==> src/rtl/axi_aw_w_scheduler.sv <==
// Round-robin AW arbiter for one master write port. The W channel follows the
// order of accepted AWs through a small index FIFO, so write bursts never interleave.
module axi_aw_w_scheduler #(
  parameter int unsigned  NumIn     = 4,
  parameter int unsigned  FifoDepth = 4,
  parameter type          AwType    = logic,
  parameter type          WType     = logic,
  localparam int unsigned IdxW      = $clog2(NumIn),
  localparam int unsigned CntW      = $clog2(FifoDepth + 1)
) (
  input  logic                 clk_i,
  input  logic                 rst_ni,
  input  logic                 flush_i,
  input  logic  [NumIn-1:0]    slv_aw_valid_i,
  input  AwType [NumIn-1:0]    slv_aw_i,
  output logic  [NumIn-1:0]    slv_aw_ready_o,
  output logic                 mst_aw_valid_o,
  output AwType                mst_aw_o,
  output logic  [IdxW-1:0]     mst_aw_idx_o,
  input  logic                 mst_aw_ready_i,
  input  logic  [NumIn-1:0]    slv_w_valid_i,
  input  WType  [NumIn-1:0]    slv_w_i,
  input  logic  [NumIn-1:0]    slv_w_last_i,
  output logic  [NumIn-1:0]    slv_w_ready_o,
  output logic                 mst_w_valid_o,
  output WType                 mst_w_o,
  output logic                 mst_w_last_o,
  input  logic                 mst_w_ready_i,
  output logic  [CntW-1:0]     w_usage_o
);

  localparam int unsigned PtrW = (FifoDepth > 1) ? $clog2(FifoDepth) : 1;

  typedef enum logic [1:0] {
    IDLE = 2'b01,
    HOLD = 2'b10
  } state_e;

  state_e            state_q, state_d, fsm_next_s;
  logic [IdxW-1:0]   rr_ptr_q, rr_ptr_d, fsm_rr_ptr_s;
  logic [IdxW-1:0]   aw_idx_q, aw_idx_d, fsm_aw_idx_s;
  logic [PtrW-1:0]   wr_ptr_q, wr_ptr_d;
  logic [PtrW-1:0]   rd_ptr_q, rd_ptr_d;
  logic [CntW-1:0]   usage_q, usage_d;
  logic [IdxW-1:0]   mem_q [FifoDepth];
  logic [IdxW-1:0]   mem_d [FifoDepth];

  logic              rr_found_s;
  logic [IdxW-1:0]   rr_pick_s;
  logic [IdxW-1:0]   rr_next_s;
  logic              queue_full_s;
  logic              queue_empty_s;
  logic [IdxW-1:0]   w_idx_s;
  logic              fsm_push_s;
  logic              aw_push_s;
  logic              w_pop_s;

  function automatic logic [PtrW-1:0] ptr_inc(input logic [PtrW-1:0] ptr);
    if (ptr == PtrW'(FifoDepth - 1)) begin
      ptr_inc = '0;
    end else begin
      ptr_inc = ptr + PtrW'(1);
    end
  endfunction

  assign queue_full_s  = (usage_q == CntW'(FifoDepth));
  assign queue_empty_s = (usage_q == CntW'(0));
  assign mst_aw_o      = slv_aw_i[aw_idx_q];
  assign mst_aw_idx_o  = aw_idx_q;
  assign w_usage_o     = usage_q;

  // First requesting index at or after rr_ptr, wrapping around.
  always_comb begin
    rr_found_s = 1'b0;
    rr_pick_s  = '0;
    for (int unsigned i = 0; i < NumIn; i++) begin
      logic [IdxW-1:0] cand;
      cand = IdxW'((32'(rr_ptr_q) + i) % NumIn);
      if (!rr_found_s && slv_aw_valid_i[cand]) begin
        rr_found_s = 1'b1;
        rr_pick_s  = cand;
      end else begin
        rr_found_s = rr_found_s;
      end
    end
    rr_next_s = IdxW'((32'(rr_pick_s) + 32'd1) % NumIn);
  end

  // AW FSM: grant in IDLE, forward the granted requester in HOLD.
  always_comb begin
    fsm_next_s     = state_q;
    fsm_rr_ptr_s   = rr_ptr_q;
    fsm_aw_idx_s   = aw_idx_q;
    fsm_push_s     = 1'b0;
    mst_aw_valid_o = 1'b0;
    slv_aw_ready_o = '0;
    case (state_q)
      IDLE: begin
        if (rr_found_s && !queue_full_s) begin
          fsm_aw_idx_s = rr_pick_s;
          fsm_rr_ptr_s = rr_next_s;
          fsm_next_s   = HOLD;
        end else begin
          fsm_next_s   = IDLE;
        end
      end
      HOLD: begin
        mst_aw_valid_o           = slv_aw_valid_i[aw_idx_q];
        slv_aw_ready_o[aw_idx_q] = mst_aw_ready_i;
        if (slv_aw_valid_i[aw_idx_q] && mst_aw_ready_i) begin
          fsm_push_s = 1'b1;
          fsm_next_s = IDLE;
        end else begin
          fsm_next_s = HOLD;
        end
      end
      default: begin
        fsm_next_s = IDLE;
      end
    endcase
    state_d   = flush_i ? IDLE     : fsm_next_s;
    rr_ptr_d  = flush_i ? rr_ptr_q : fsm_rr_ptr_s;
    aw_idx_d  = flush_i ? aw_idx_q : fsm_aw_idx_s;
    aw_push_s = fsm_push_s && !flush_i;
  end

  // W channel is steered by the queue head; nothing passes while the queue is empty.
  always_comb begin
    w_idx_s       = mem_q[rd_ptr_q];
    mst_w_valid_o = 1'b0;
    mst_w_o       = '0;
    mst_w_last_o  = 1'b0;
    slv_w_ready_o = '0;
    if (!queue_empty_s) begin
      mst_w_valid_o          = slv_w_valid_i[w_idx_s];
      mst_w_o                = slv_w_i[w_idx_s];
      mst_w_last_o           = slv_w_last_i[w_idx_s];
      slv_w_ready_o[w_idx_s] = mst_w_ready_i;
    end else begin
      mst_w_valid_o = 1'b0;
    end
    w_pop_s = mst_w_valid_o && mst_w_ready_i && mst_w_last_o;
  end

  // Index queue bookkeeping; flush empties it but leaves stored entries stale.
  always_comb begin
    mem_d = mem_q;
    if (aw_push_s) begin
      mem_d[wr_ptr_q] = aw_idx_q;
    end else begin
      mem_d[wr_ptr_q] = mem_q[wr_ptr_q];
    end
    case ({aw_push_s, w_pop_s})
      2'b10:   usage_d = usage_q + CntW'(1);
      2'b01:   usage_d = usage_q - CntW'(1);
      default: usage_d = usage_q;
    endcase
    wr_ptr_d = aw_push_s ? ptr_inc(wr_ptr_q) : wr_ptr_q;
    rd_ptr_d = w_pop_s   ? ptr_inc(rd_ptr_q) : rd_ptr_q;
    if (flush_i) begin
      wr_ptr_d = '0;
      rd_ptr_d = '0;
      usage_d  = '0;
    end else begin
      usage_d  = usage_d;
    end
  end

  // State registers.
  always_ff @(posedge clk_i or negedge rst_ni) begin
    if (!rst_ni) begin
      state_q  <= IDLE;
      rr_ptr_q <= '0;
      aw_idx_q <= '0;
      wr_ptr_q <= '0;
      rd_ptr_q <= '0;
      usage_q  <= '0;
      for (int unsigned i = 0; i < FifoDepth; i++) begin
        mem_q[i] <= '0;
      end
    end else begin
      state_q  <= state_d;
      rr_ptr_q <= rr_ptr_d;
      aw_idx_q <= aw_idx_d;
      wr_ptr_q <= wr_ptr_d;
      rd_ptr_q <= rd_ptr_d;
      usage_q  <= usage_d;
      mem_q    <= mem_d;
    end
  end

endmodule
==> config.mk <==
export PLATFORM = asap7
export DESIGN_NAME = axi_aw_w_scheduler
export DESIGN_NICKNAME = d
export VERILOG_FILES = /design/src/rtl/axi_aw_w_scheduler.sv
export SDC_FILE = /design/constraint.sdc
export NUM_CORES = 1
export LEC_CHECK = 0
export BUFFER_PORTS_ARGS = -buffer_cell BUFx2_ASAP7_75t_R
export CAP_MARGIN = 20
export CORE_UTILIZATION = 35
export CORNER = TC
export CTS_CLUSTER_DIAMETER = 8
export DETAILED_ROUTE_END_ITERATION = 16
export PLACE_DENSITY = 0.55
export SETUP_SLACK_MARGIN = 50.0
export SYNTH_ARGS = -nofsm -noshare
export SYNTH_HDL_FRONTEND = slang
export SYNTH_SLANG_ARGS = --single-unit
export TNS_END_PERCENT = 100
==> constraint.sdc <==
# times in ps, capacitances in fF
create_clock -name clk_i -period 885 [get_ports clk_i]
set_clock_uncertainty 10 [all_clocks]
set_input_delay 177 -clock clk_i [delete_from_list [all_inputs] [get_ports clk_i]]
set_output_delay 177 -clock clk_i [all_outputs]
set_load 0.5 [all_outputs]
==> results of run 1 <==
## layout by cell type (no fill, tap or decap), drive strengths merged, types with 2 or more instances in the layout
cell,n
BUF,46
INV,25
DFFASRHQN,21
TIEHI,21
AND2,19
AO21,19
AND3,18
NAND2,16
OA21,13
OR2,10
OA211,9
NOR2,9
OR3,8
OAI21,5
XNOR2,5
AOI211,4
AO221,3
AND4,2
AOI21,2
AO211,2
OA22,2
AOI221,2
## power by group through the flow
stage / logic, mW / registers (mW) / clock network [mW]
after floorplan: 0.0658 / 0.0391 / 0
after global placement: 0.0731 / 0.0423 / 0
after detailed placement: 0.0733 / 0.0423 / 0
after CTS: 0.0735 / 0.0414 / 0.0175
after global routing: 0.0772 / 0.0422 / 0.0181
final: 0.0730 / 0.0413 / 0.0172
## state kept, by name, indices dropped and copies added (netlist names)
| signal | flops |
|---|---|
| state_q | 2 |
| mem_q | 8 |
| w_usage_o | 3 |
| wr_ptr_q | 2 |
| rr_ptr_q | 2 |
| mst_aw_idx_o | 2 |
| rd_ptr_q | 2 |
## cells by family (layout without fill, tap and decap cells)
group	Yosys count	after routing	share of synthesized area [%]
AO/OA/AOI/OAI	64	64	29.1
XOR/XNOR	6	6	3.78
buffers and inverters	33	71	8.23
flip-flops	21	21	30.4
other	1	21	0.167
AND/OR/NAND/NOR	84	84	28.4
## final timing paths
| kind | startpoint | end | slack (ps) | depth (start not counted) |
|---|---|---|---|---|
| hold / removal | mem_q[1]$_DFFE_PN0P_ | mem_q[1]$_DFFE_PN0P_ | 64 | 3 |
| setup / recovery | rd_ptr_q[1]$_DFFE_PN0P_ | mst_w_o | 355 | 7 |
| min in group asynchronous | rst_ni | mem_q[7]$_DFFE_PN0P_ | 125 | 1 |
| setup reg to reg | rd_ptr_q[0]$_DFFE_PN0P_ | w_usage_o[0]$_DFFE_PN0P_ | 505 | 7 |
| max in group asynchronous | rst_ni | state_q[0]$_DFF_PN1_ | 688 | 1 |
| hold reg to reg | mem_q[1]$_DFFE_PN0P_ | mem_q[1]$_DFFE_PN0P_ | 64 | 3 |
## Yosys cell counts
cell	number	area, µm²
OA21x2	13	1.33
AND2x2	19	1.66
AOI221x1	2	0.408
AOI22x1	1	0.146
TIEHIx1	1	0.0437
OR5x1	1	0.117
AND4x1	2	0.204
OA211x2	9	1.05
NOR2x1	9	0.787
XNOR2x2	3	0.481
AO211x2	2	0.467
BUFx3	1	0.0875
AO22x1	1	0.131
OR2x2	10	0.875
OR3x1	8	0.700
NAND2x1	16	1.40
OAI21x1	5	0.583
AO21x2	5	0.510
AO32x1	1	0.117
AND3x1	17	1.49
AO221x1	3	0.437
BUFx6f	5	0.729
INVx1	22	0.962
AOI21x1	2	0.233
OR4x1	1	0.102
XNOR2x1	2	0.350
OA22x2	2	0.292
INVx2	2	0.117
BUFx4f	1	0.117
AOI211x1	4	0.700
AND3x2	1	0.102
XOR2x2	1	0.160
BUFx2	1	0.0729
AO21x1	14	1.22
INVx3	1	0.0729
DFFASRHQNx1	21	7.96
## final cells by class
type,count,area [µm²],area share [%]
multi-input cells,154,16.1,51.2
tie cells,21,0.919,2.93
repair buffers,42,3.06,9.76
flip-flops and latches,21,7.96,25.4
inverters,25,1.15,3.67
clock buffers,4,0.423,1.35
well taps,62,1.81,5.76
## per-stage QoR
step | setup WS (ps) | cells
2_1_floorplan | 424 | 229
3_3_place_gp | 383 | 325
3_5_place_dp | 383 | 325
4_1_cts | 352 | 329
5_1_grt | 343 | 329
6_report | 355 | 329
## worst min-delay path, cell delays in order, from the launching register on
cell and delay (ps):
DFFASRHQNx1 57, INVx1 14, NAND2x1 15, OAI21x1 8
## metal layers
metal / share of wire, % / GRT usage, % / vias to the layer above
M4: 6.6 / 1.37 / 26
M3: 45 / 10.5 / 92
M6: 0 / 0 / 0
M1: - / - / 814
M2: 44 / 13.6 / 1109
M7: 0 / 0 / -
M5: 4.0 / 1.65 / 0
==> impl_metrics.env, run 1 <==
export IMPL_status="complete, no violations"
export IMPL_path_clk_slew_ps=39
export IMPL_placementRows=31
export IMPL_cts_setup_buffers=0
export IMPL_cts_sinks=21
export IMPL_peakVddDrop_mv=0.751
export IMPL_ctsResizeCount=0
export IMPL_final_util_pct=43.7
export IMPL_wl_m4_um=34
export IMPL_dr_wl_m3_um=235
export IMPL_core_um2=71.9
export IMPL_whs_ps=63.6
export IMPL_cts_tree="built"
export IMPL_wl_per_cell_um=1.58
export IMPL_vias=2041
export IMPL_worst_path_max_delay_cell="DFFASRHQNx1"
export IMPL_dr_pass1_iters=4
export IMPL_drt_m2_wl_um=227
export IMPL_setup_viol=0
export IMPL_synth_cells=209
export IMPL_cpPeakStageDelay_ps=86
export IMPL_syn_to_final_growth_pct=19.7
export IMPL_hold_class="reg -> reg"
export IMPL_drt_wl_total_um=519
export IMPL_grt_ovfl_total=0
export IMPL_tightestPinTransition_ps=118
export IMPL_clkPwrFrac_pct=13.1
export IMPL_htreeDepth=1
export IMPL_power_internal_mw=0.0793
export IMPL_yosys_warnings=1
export IMPL_hold_violations=0
export IMPL_cts_hold_buffers=0
export IMPL_rsz0062_at_grt="no"
export IMPL_synth_seq_cells=21
export IMPL_die_area_um2=114
export IMPL_cts_buffers_inserted=3
export IMPL_viasPerCell=6.20
export IMPL_p_seq_share_pct=31.4
export IMPL_required_ps=698
export IMPL_max_freq_ghz=1.89
export IMPL_grt_pass1_wl_um=825
export IMPL_syn_area_um2=26.2
export IMPL_ant_nets=0
export IMPL_dieWidth_um=10.7
export IMPL_cp_cell_sequence="INVx1 > OA211x2 > OR2x2 > AND2x2 > AO221x1 > OA211x2 > BUFx2"
export IMPL_maxCapViolations=0
export IMPL_maxSlewViolCount=0
export IMPL_swShare_pct=39.7
export IMPL_crit_type="reg -> out"
export IMPL_drt_iter0_markers=51
export IMPL_placed_area_um2=31.0
export IMPL_critPathMostFrequentCell="OA211x2"
export IMPL_pwr_share_comb_pct=55.5
export IMPL_setup_tns_final_ps=0
export IMPL_slew_headroom_pct=63.0
export IMPL_grt_max_degree=22
export IMPL_antennaDiodeCount=0
export IMPL_grt_util_all_layers_pct=5.57
export IMPL_seq_area_frac_synth_pct=30.4
export IMPL_crit_family="compound AO/OA/AOI/OAI gates"
export IMPL_cts_root_buf="BUFx2"
export IMPL_critPathCaptureType="primary output"
export IMPL_p_leak_nw=23.9
export IMPL_syn_area_per_cell_um2=0.125
export IMPL_arrival_ps=344
export IMPL_post_route_period_util_pct=59.9
export IMPL_ctsLongestPathBuffers=2
export IMPL_clk_insertion_delay_late_ps=49
export IMPL_layout_drive_gt1_share_pct=42.7
export IMPL_grt_pass1_vias=1851
export IMPL_start_kind="register"
export IMPL_num_io_pins=43
export IMPL_worst_path_buf_inv=2
export IMPL_drc=0
export IMPL_power_total_mw=0.131
export IMPL_nets=293
export IMPL_period_minus_slack_ps=530
export IMPL_place_gp_congestion=0.537
export IMPL_nFillCells=434
export IMPL_design_area_um2=31.4
export IMPL_start_util_pct=36.5
export IMPL_synth_lib_cells_used_distinct=36
export IMPL_crit_fanout=6
export IMPL_powerDensity_nw_per_um2=4190
export IMPL_die_y_um=10.7
export IMPL_switchingPower_mw=0.0521
export IMPL_place_hpwl_um=413
export IMPL_io_buffers=42
No activity file was read; power rests on OpenSTA's default activity.
==> run 2, diff against run 1 <==
--- a/config.mk
+++ b/config.mk
@@ -11,7 +11,7 @@
 export CORNER = TC
 export CTS_CLUSTER_DIAMETER = 8
 export DETAILED_ROUTE_END_ITERATION = 16
-export PLACE_DENSITY = 0.55
+export PLACE_DENSITY = 0.57
 export SETUP_SLACK_MARGIN = 50.0
 export SYNTH_ARGS = -nofsm -noshare
 export SYNTH_HDL_FRONTEND = slang
==> constraint.sdc (replaced) <==
# times in ps, capacitances in fF
create_clock -name clk_i -period 480 [get_ports clk_i]
set_clock_uncertainty 10 [all_clocks]
set_input_delay 96 -clock clk_i [delete_from_list [all_inputs] [get_ports clk_i]]
set_output_delay 96 -clock clk_i [all_outputs]
set_load 0.5 [all_outputs]
==> run 2 against run 1 <==
  * Sequential cell count unchanged
  * Sequential power increased by 85%
  * Worst setup slack got worse by 300 ps
  * Critical endpoint unchanged
  * Largest power group unchanged
==> impl_metrics.env, run 2 (synthesized netlist as in run 1, its figures left out) <==
export IMPL_largest_reg_flops=8
export IMPL_ctsLongestPathBuffers=2
export IMPL_hold_class="in -> async"
export IMPL_grt_pass1_vias=1865
export IMPL_seq_area_um2=7.96
export IMPL_maxSlewViolCount=0
export IMPL_grt_ovfl_total=0
export IMPL_die_area_um2=114
export IMPL_grt_util_all_layers_pct=5.65
export IMPL_final_common_cell="BUFx2"
export IMPL_core_um2=71.9
export IMPL_crit_fanout=8
export IMPL_critPathCaptureType="primary output"
export IMPL_final_cell_mix="BUFx2, INVx1, DFFASRHQNx1, TIEHIx1, AND2x2"
export IMPL_wl_per_cell_um=1.60
export IMPL_worst_path_max_delay_cell="DFFASRHQNx1"
export IMPL_crit_type="reg -> out"
export IMPL_crit_family="compound AO/OA/AOI/OAI gates"
export IMPL_drt_m2_wl_um=226
export IMPL_max_freq_ghz=2.34
export IMPL_timing_rr_start="rd_ptr_q[0]$_DFFE_PN0P_"
export IMPL_place_gp_congestion=0.556
export IMPL_wl_m4_um=38
export IMPL_p_leak_nw=25.2
export IMPL_start_kind="register"
export IMPL_num_io_pins=43
export IMPL_ant_nets=0
export IMPL_layout_drive_gt1_share_pct=44.1
export IMPL_start_util_pct=36.5
export IMPL_cts_buffers_inserted=3
export IMPL_design_area_um2=31.9
export IMPL_path_clk_slew_ps=38
export IMPL_dr_pass1_iters=4
export IMPL_tightestPinTransition_ps=124
export IMPL_clk_insertion_delay_late_ps=48
export IMPL_worst_path_buf_inv=2
export IMPL_drt_wl_total_um=533
export IMPL_routed_top_layer="M5"
export IMPL_status="complete, no violations"
export IMPL_critPathMostFrequentCell="OA211x2"
export IMPL_dieWidth_um=10.7
export IMPL_r2r_setup_slack_ps=112
export IMPL_rsz0062_at_grt="yes"
export IMPL_drt_iter0_markers=56
export IMPL_cts_hold_buffers=0
export IMPL_cts_sinks=21
export IMPL_htreeDepth=1
export IMPL_setup_tns_final_ps=0
export IMPL_reg2reg_to="w_usage_o[0]$_DFFE_PN0P_"
export IMPL_syn_to_final_growth_pct=21.7
export IMPL_post_route_period_util_pct=88.9
export IMPL_placed_area_um2=31.0
export IMPL_required_ps=374
export IMPL_top_register="mem_q"
export IMPL_multi_input_area_um2=16.1
export IMPL_hold_violations=0
export IMPL_placementRows=31
export IMPL_cts_tree="built"
export IMPL_nFillCells=418
export IMPL_place_hpwl_um=419
export IMPL_period_minus_slack_ps=427
export IMPL_dr_wl_m3_um=251
export IMPL_r2r_cells=9
export IMPL_cpPeakStageDelay_ps=65
export IMPL_whs_ps=42.6
export IMPL_cts_root_buf="BUFx2"
export IMPL_maxCapViolations=0
export IMPL_die_y_um=10.7
export IMPL_grt_max_degree=22
export IMPL_grt_pass1_wl_um=838
export IMPL_slew_headroom_pct=61.2
export IMPL_io_buffers=42
export IMPL_power_total_mw=0.245
export IMPL_vias=2059
export IMPL_setup_viol=0
export IMPL_arrival_ps=321
export IMPL_cp_cell_sequence="BUFx6f > NAND2x1 > OA211x2 > OR2x2 > AND2x2 > AO221x1 > OA211x2 > BUFx3"
export IMPL_powerDensity_nw_per_um2=7700
export IMPL_peakVddDrop_mv=1.74
export IMPL_nets=298
export IMPL_drc=0
export IMPL_viasPerCell=6.16
export IMPL_antennaDiodeCount=0
run 2: changes by cell type in the layout (fill, tap and decap cells not counted):
cell	change
BUFx3	+5
BUFx2	-1
BUFx6f	+1
INVx1	-1
INVx2	+1
run 2: worst max-delay path by stage:
| stage | depth (start not counted) | end | startpoint |
|---|---|---|---|
| after floorplan | 6 | mst_w_o | rd_ptr_q[1]$_DFFE_PN0P_ |
| after global placement | 7 | mst_w_o | rd_ptr_q[1]$_DFFE_PN0P_ |
| after detailed placement | 8 | mem_q[0]$_DFFE_PN0P_ | slv_aw_valid_i[2] |
| after CTS | 8 | mst_w_o | rd_ptr_q[0]$_DFFE_PN0P_ |
| after global routing | 8 | mst_w_o | rd_ptr_q[0]$_DFFE_PN0P_ |
| final | 8 | mst_w_o | rd_ptr_q[0]$_DFFE_PN0P_ |
run 2: routing by layer:
metal | up-vias | global-route usage (%)
M1 | 825 | -
M2 | 1108 | 13.8
M3 | 104 | 10.9
M4 | 22 | 1.33
M5 | 0 | 1.31
M6 | 0 | 0
M7 | - | 0
run 2: area by class of cell:
type / instances / area share, %
clock buffer: 4 / 1.33
inverter: 25 / 3.66
multi-input combinational: 154 / 50.3
sequential: 21 / 25.0
tap: 62 / 5.67
tie: 21 / 2.88
timing repair buffer: 47 / 11.2
run 2: power breakdown:
part / switching (mW) / total [mW] / internal [mW]
Combinational: 0.0625 / 0.137 / 0.0748
Clock: 0.0167 / 0.0318 / 0.0152
Sequential: 0.0180 / 0.0764 / 0.0584
run 2: repair_timing:
action | CTS | global route
gates resized for setup | 1 | 1
endpoints found under the setup margin | 3 | 2
endpoints found under the hold margin | 0 | 0
pin swaps | 0 | 3
setup buffers | 3 | 2
run 2: through the flow:
| step | instances | utilization (%) | setup slack, ps |
|---|---|---|---|
| after global routing | 334 | 44.4 | 43.2 |
| after detailed placement | 325 | 43.1 | 91.4 |
| after CTS | 332 | 44.1 | 51.4 |
| final | 334 | 44.4 | 53.1 |
| after floorplan | 229 | - | 121 |
| after global placement | 325 | 43.1 | 91.5 |
==> run 3, diff against run 2 <==
--- a/config.mk
+++ b/config.mk
@@ -7,11 +7,11 @@
 export LEC_CHECK = 0
 export BUFFER_PORTS_ARGS = -buffer_cell BUFx2_ASAP7_75t_R
 export CAP_MARGIN = 20
-export CORE_UTILIZATION = 35
+export CORE_UTILIZATION = 50
 export CORNER = TC
 export CTS_CLUSTER_DIAMETER = 8
 export DETAILED_ROUTE_END_ITERATION = 16
-export PLACE_DENSITY = 0.57
+export PLACE_DENSITY = 0.76
 export SETUP_SLACK_MARGIN = 50.0
 export SYNTH_ARGS = -nofsm -noshare
 export SYNTH_HDL_FRONTEND = slang
==> run 3 against run 2 <==
  * Count of clock-buffer cells in the layout did not move
  * Sequential cell count unchanged
  * Fmax rose by 0.56%
  * Core utilization is 18 points higher
  * Power decreased by 2.1%
  * Non-clock buffer count increased by 1
  * Critical path type unchanged
  * Largest power group unchanged
==> impl_metrics.env, run 3 (synthesized netlist as in run 1, its figures left out) <==
export IMPL_layout_drive_gt1_share_pct=44.3
export IMPL_timing_rr_start="mst_aw_idx_o[0]$_DFFE_PN0P_"
export IMPL_rsz0062_at_grt="yes"
export IMPL_crit_type="reg -> out"
export IMPL_maxCapViolations=0
export IMPL_tightestPinTransition_ps=118
export IMPL_drt_iter0_markers=89
export IMPL_r2r_cells=7
export IMPL_vias=2040
export IMPL_final_common_cell="BUFx2"
export IMPL_syn_to_final_growth_pct=20.4
export IMPL_setup_tns_final_ps=0
export IMPL_start_util_pct=52.0
export IMPL_path_clk_slew_ps=37
export IMPL_maxSlewViolCount=0
export IMPL_max_freq_ghz=2.36
export IMPL_powerDensity_nw_per_um2=7610
export IMPL_antennaDiodeCount=0
export IMPL_setup_viol=0
export IMPL_largest_reg_flops=8
export IMPL_start_kind="register"
export IMPL_cts_root_buf="BUFx2"
export IMPL_grt_pass1_vias=1958
export IMPL_arrival_ps=318
export IMPL_status="complete, no violations"
export IMPL_dieWidth_um=9.24
export IMPL_power_total_mw=0.240
export IMPL_drt_wl_total_um=502
export IMPL_io_buffers=42
export IMPL_place_gp_congestion=0.537
export IMPL_hold_class="in -> async"
export IMPL_critPathCaptureType="primary output"
export IMPL_grt_pass1_wl_um=841
export IMPL_nets=299
export IMPL_worstSetupEndpoint="mst_w_o"
export IMPL_htreeDepth=1
export IMPL_post_route_period_util_pct=88.4
export IMPL_crit_fanout=8
export IMPL_clk_insertion_delay_late_ps=48
export IMPL_grt_max_degree=22
export IMPL_top_register="mem_q"
export IMPL_viasPerCell=6.28
export IMPL_cts_sinks=21
export IMPL_ctsLongestPathBuffers=2
export IMPL_final_cell_mix="BUFx2, INVx1, DFFASRHQNx1, TIEHIx1, AND2x2"
export IMPL_die_y_um=9.24
export IMPL_p_leak_nw=25.0
export IMPL_grt_ovfl_total=0
export IMPL_placementRows=26
export IMPL_slew_headroom_pct=63.3
export IMPL_dr_pass1_iters=4
export IMPL_r2r_setup_slack_ps=114
export IMPL_die_area_um2=85.4
export IMPL_startpoint="rd_ptr_q[0]$_DFFE_PN0P_"
export IMPL_cts_buffers_inserted=3
export IMPL_required_ps=374
export IMPL_period_minus_slack_ps=424
export IMPL_grt_util_all_layers_pct=7.28
export IMPL_hold_violations=0
export IMPL_cts_tree="built"
export IMPL_drc=0
export IMPL_ant_nets=0
export IMPL_wl_per_cell_um=1.54
export IMPL_peakVddDrop_mv=1.39
export IMPL_num_io_pins=43
export IMPL_core_um2=50.4
export IMPL_reg2reg_to="mem_q[4]$_DFFE_PN0P_"
export IMPL_place_hpwl_um=398
[run 3: cell count changes in the layout (fill, tap and decap cells not counted), sizes merged]
cell  before  now
BUF       51   52
[run 3: per-stage QoR]
| stage | worst slack, ps | hold WS (ps) | utilization [%] | cell area (µm²) | cells |
|---|---|---|---|---|---|
| after global placement | 93.3 | 65.5 | 60.8 | 30.7 | 315 |
| after detailed placement | 91.5 | 67.4 | 60.8 | 30.7 | 315 |
| final | 55.5 | 44.2 | 62.6 | 31.6 | 325 |
| after global routing | 48.1 | 45.7 | 62.6 | 31.6 | 325 |
| after floorplan | 121 | 59.3 | - | 27.1 | 229 |
| after CTS | 51.1 | 45.7 | 62.0 | 31.3 | 322 |
[run 3: final cells by class]
type	count	area, µm²
clock buffer	4	0.292
fill	311	18.9
inverter	25	1.17
multi-input combinational	154	16.1
sequential	21	7.96
tap	52	1.52
tie	21	0.919
timing repair buffer	48	3.66
[run 3: how the worst min path moves through the flow]
| stage | slack [ps] | end | from |
|---|---|---|---|
| after detailed placement | 67 | mem_q[1]$_DFFE_PN0P_ | mem_q[1]$_DFFE_PN0P_ |
| after global placement | 66 | mem_q[1]$_DFFE_PN0P_ | mem_q[1]$_DFFE_PN0P_ |
| final | 44 | mem_q[7]$_DFFE_PN0P_ | rst_ni |
| after CTS | 46 | mem_q[7]$_DFFE_PN0P_ | rst_ni |
| after global routing | 46 | mem_q[6]$_DFFE_PN0P_ | rst_ni |
| after floorplan | 59 | state_q[0]$_DFF_PN1_ | rst_ni |
[run 3: power by group]
group / switching [mW] / internal [mW]
registers: 0.0178 / 0.0584
clock network: 0.0159 / 0.00853
logic: 0.0633 / 0.0763
total: 0.0970 / 0.143
[run 3: timing repair]
action | in CTS | in global routing
hold buffers | 0 | 0
endpoints found under the setup margin | 3 | 1
pin swaps | 0 | 3
hold endpoints to repair | 0 | 0
gates resized for setup | 0 | 2
cloned | 0 | 0
setup buffers | 3 | 3
[run 3: per-layer routing]
| metal | routed length [µm] | part of all wire [%] | vias up | track usage, % |
|---|---|---|---|---|
| M1 | - | - | 825 | - |
| M2 | 197 | 39 | 1088 | 16.1 |
| M3 | 251 | 50 | 99 | 15.1 |
| M4 | 31 | 6.2 | 28 | 1.84 |
| M5 | 21 | 4.2 | 0 | 2.17 |
| M6 | 0 | 0 | 0 | 0 |
| M7 | 0 | 0 | - | 0 |
[run 3: critical path, cell delays in order, from the launching register on]
cell	delay, ps
DFFASRHQNx1	65
BUFx6f	24
NAND2x1	9
OA211x2	39
OR2x2	29
AND2x2	22
AO221x1	29
OA211x2	35
BUFx3	18
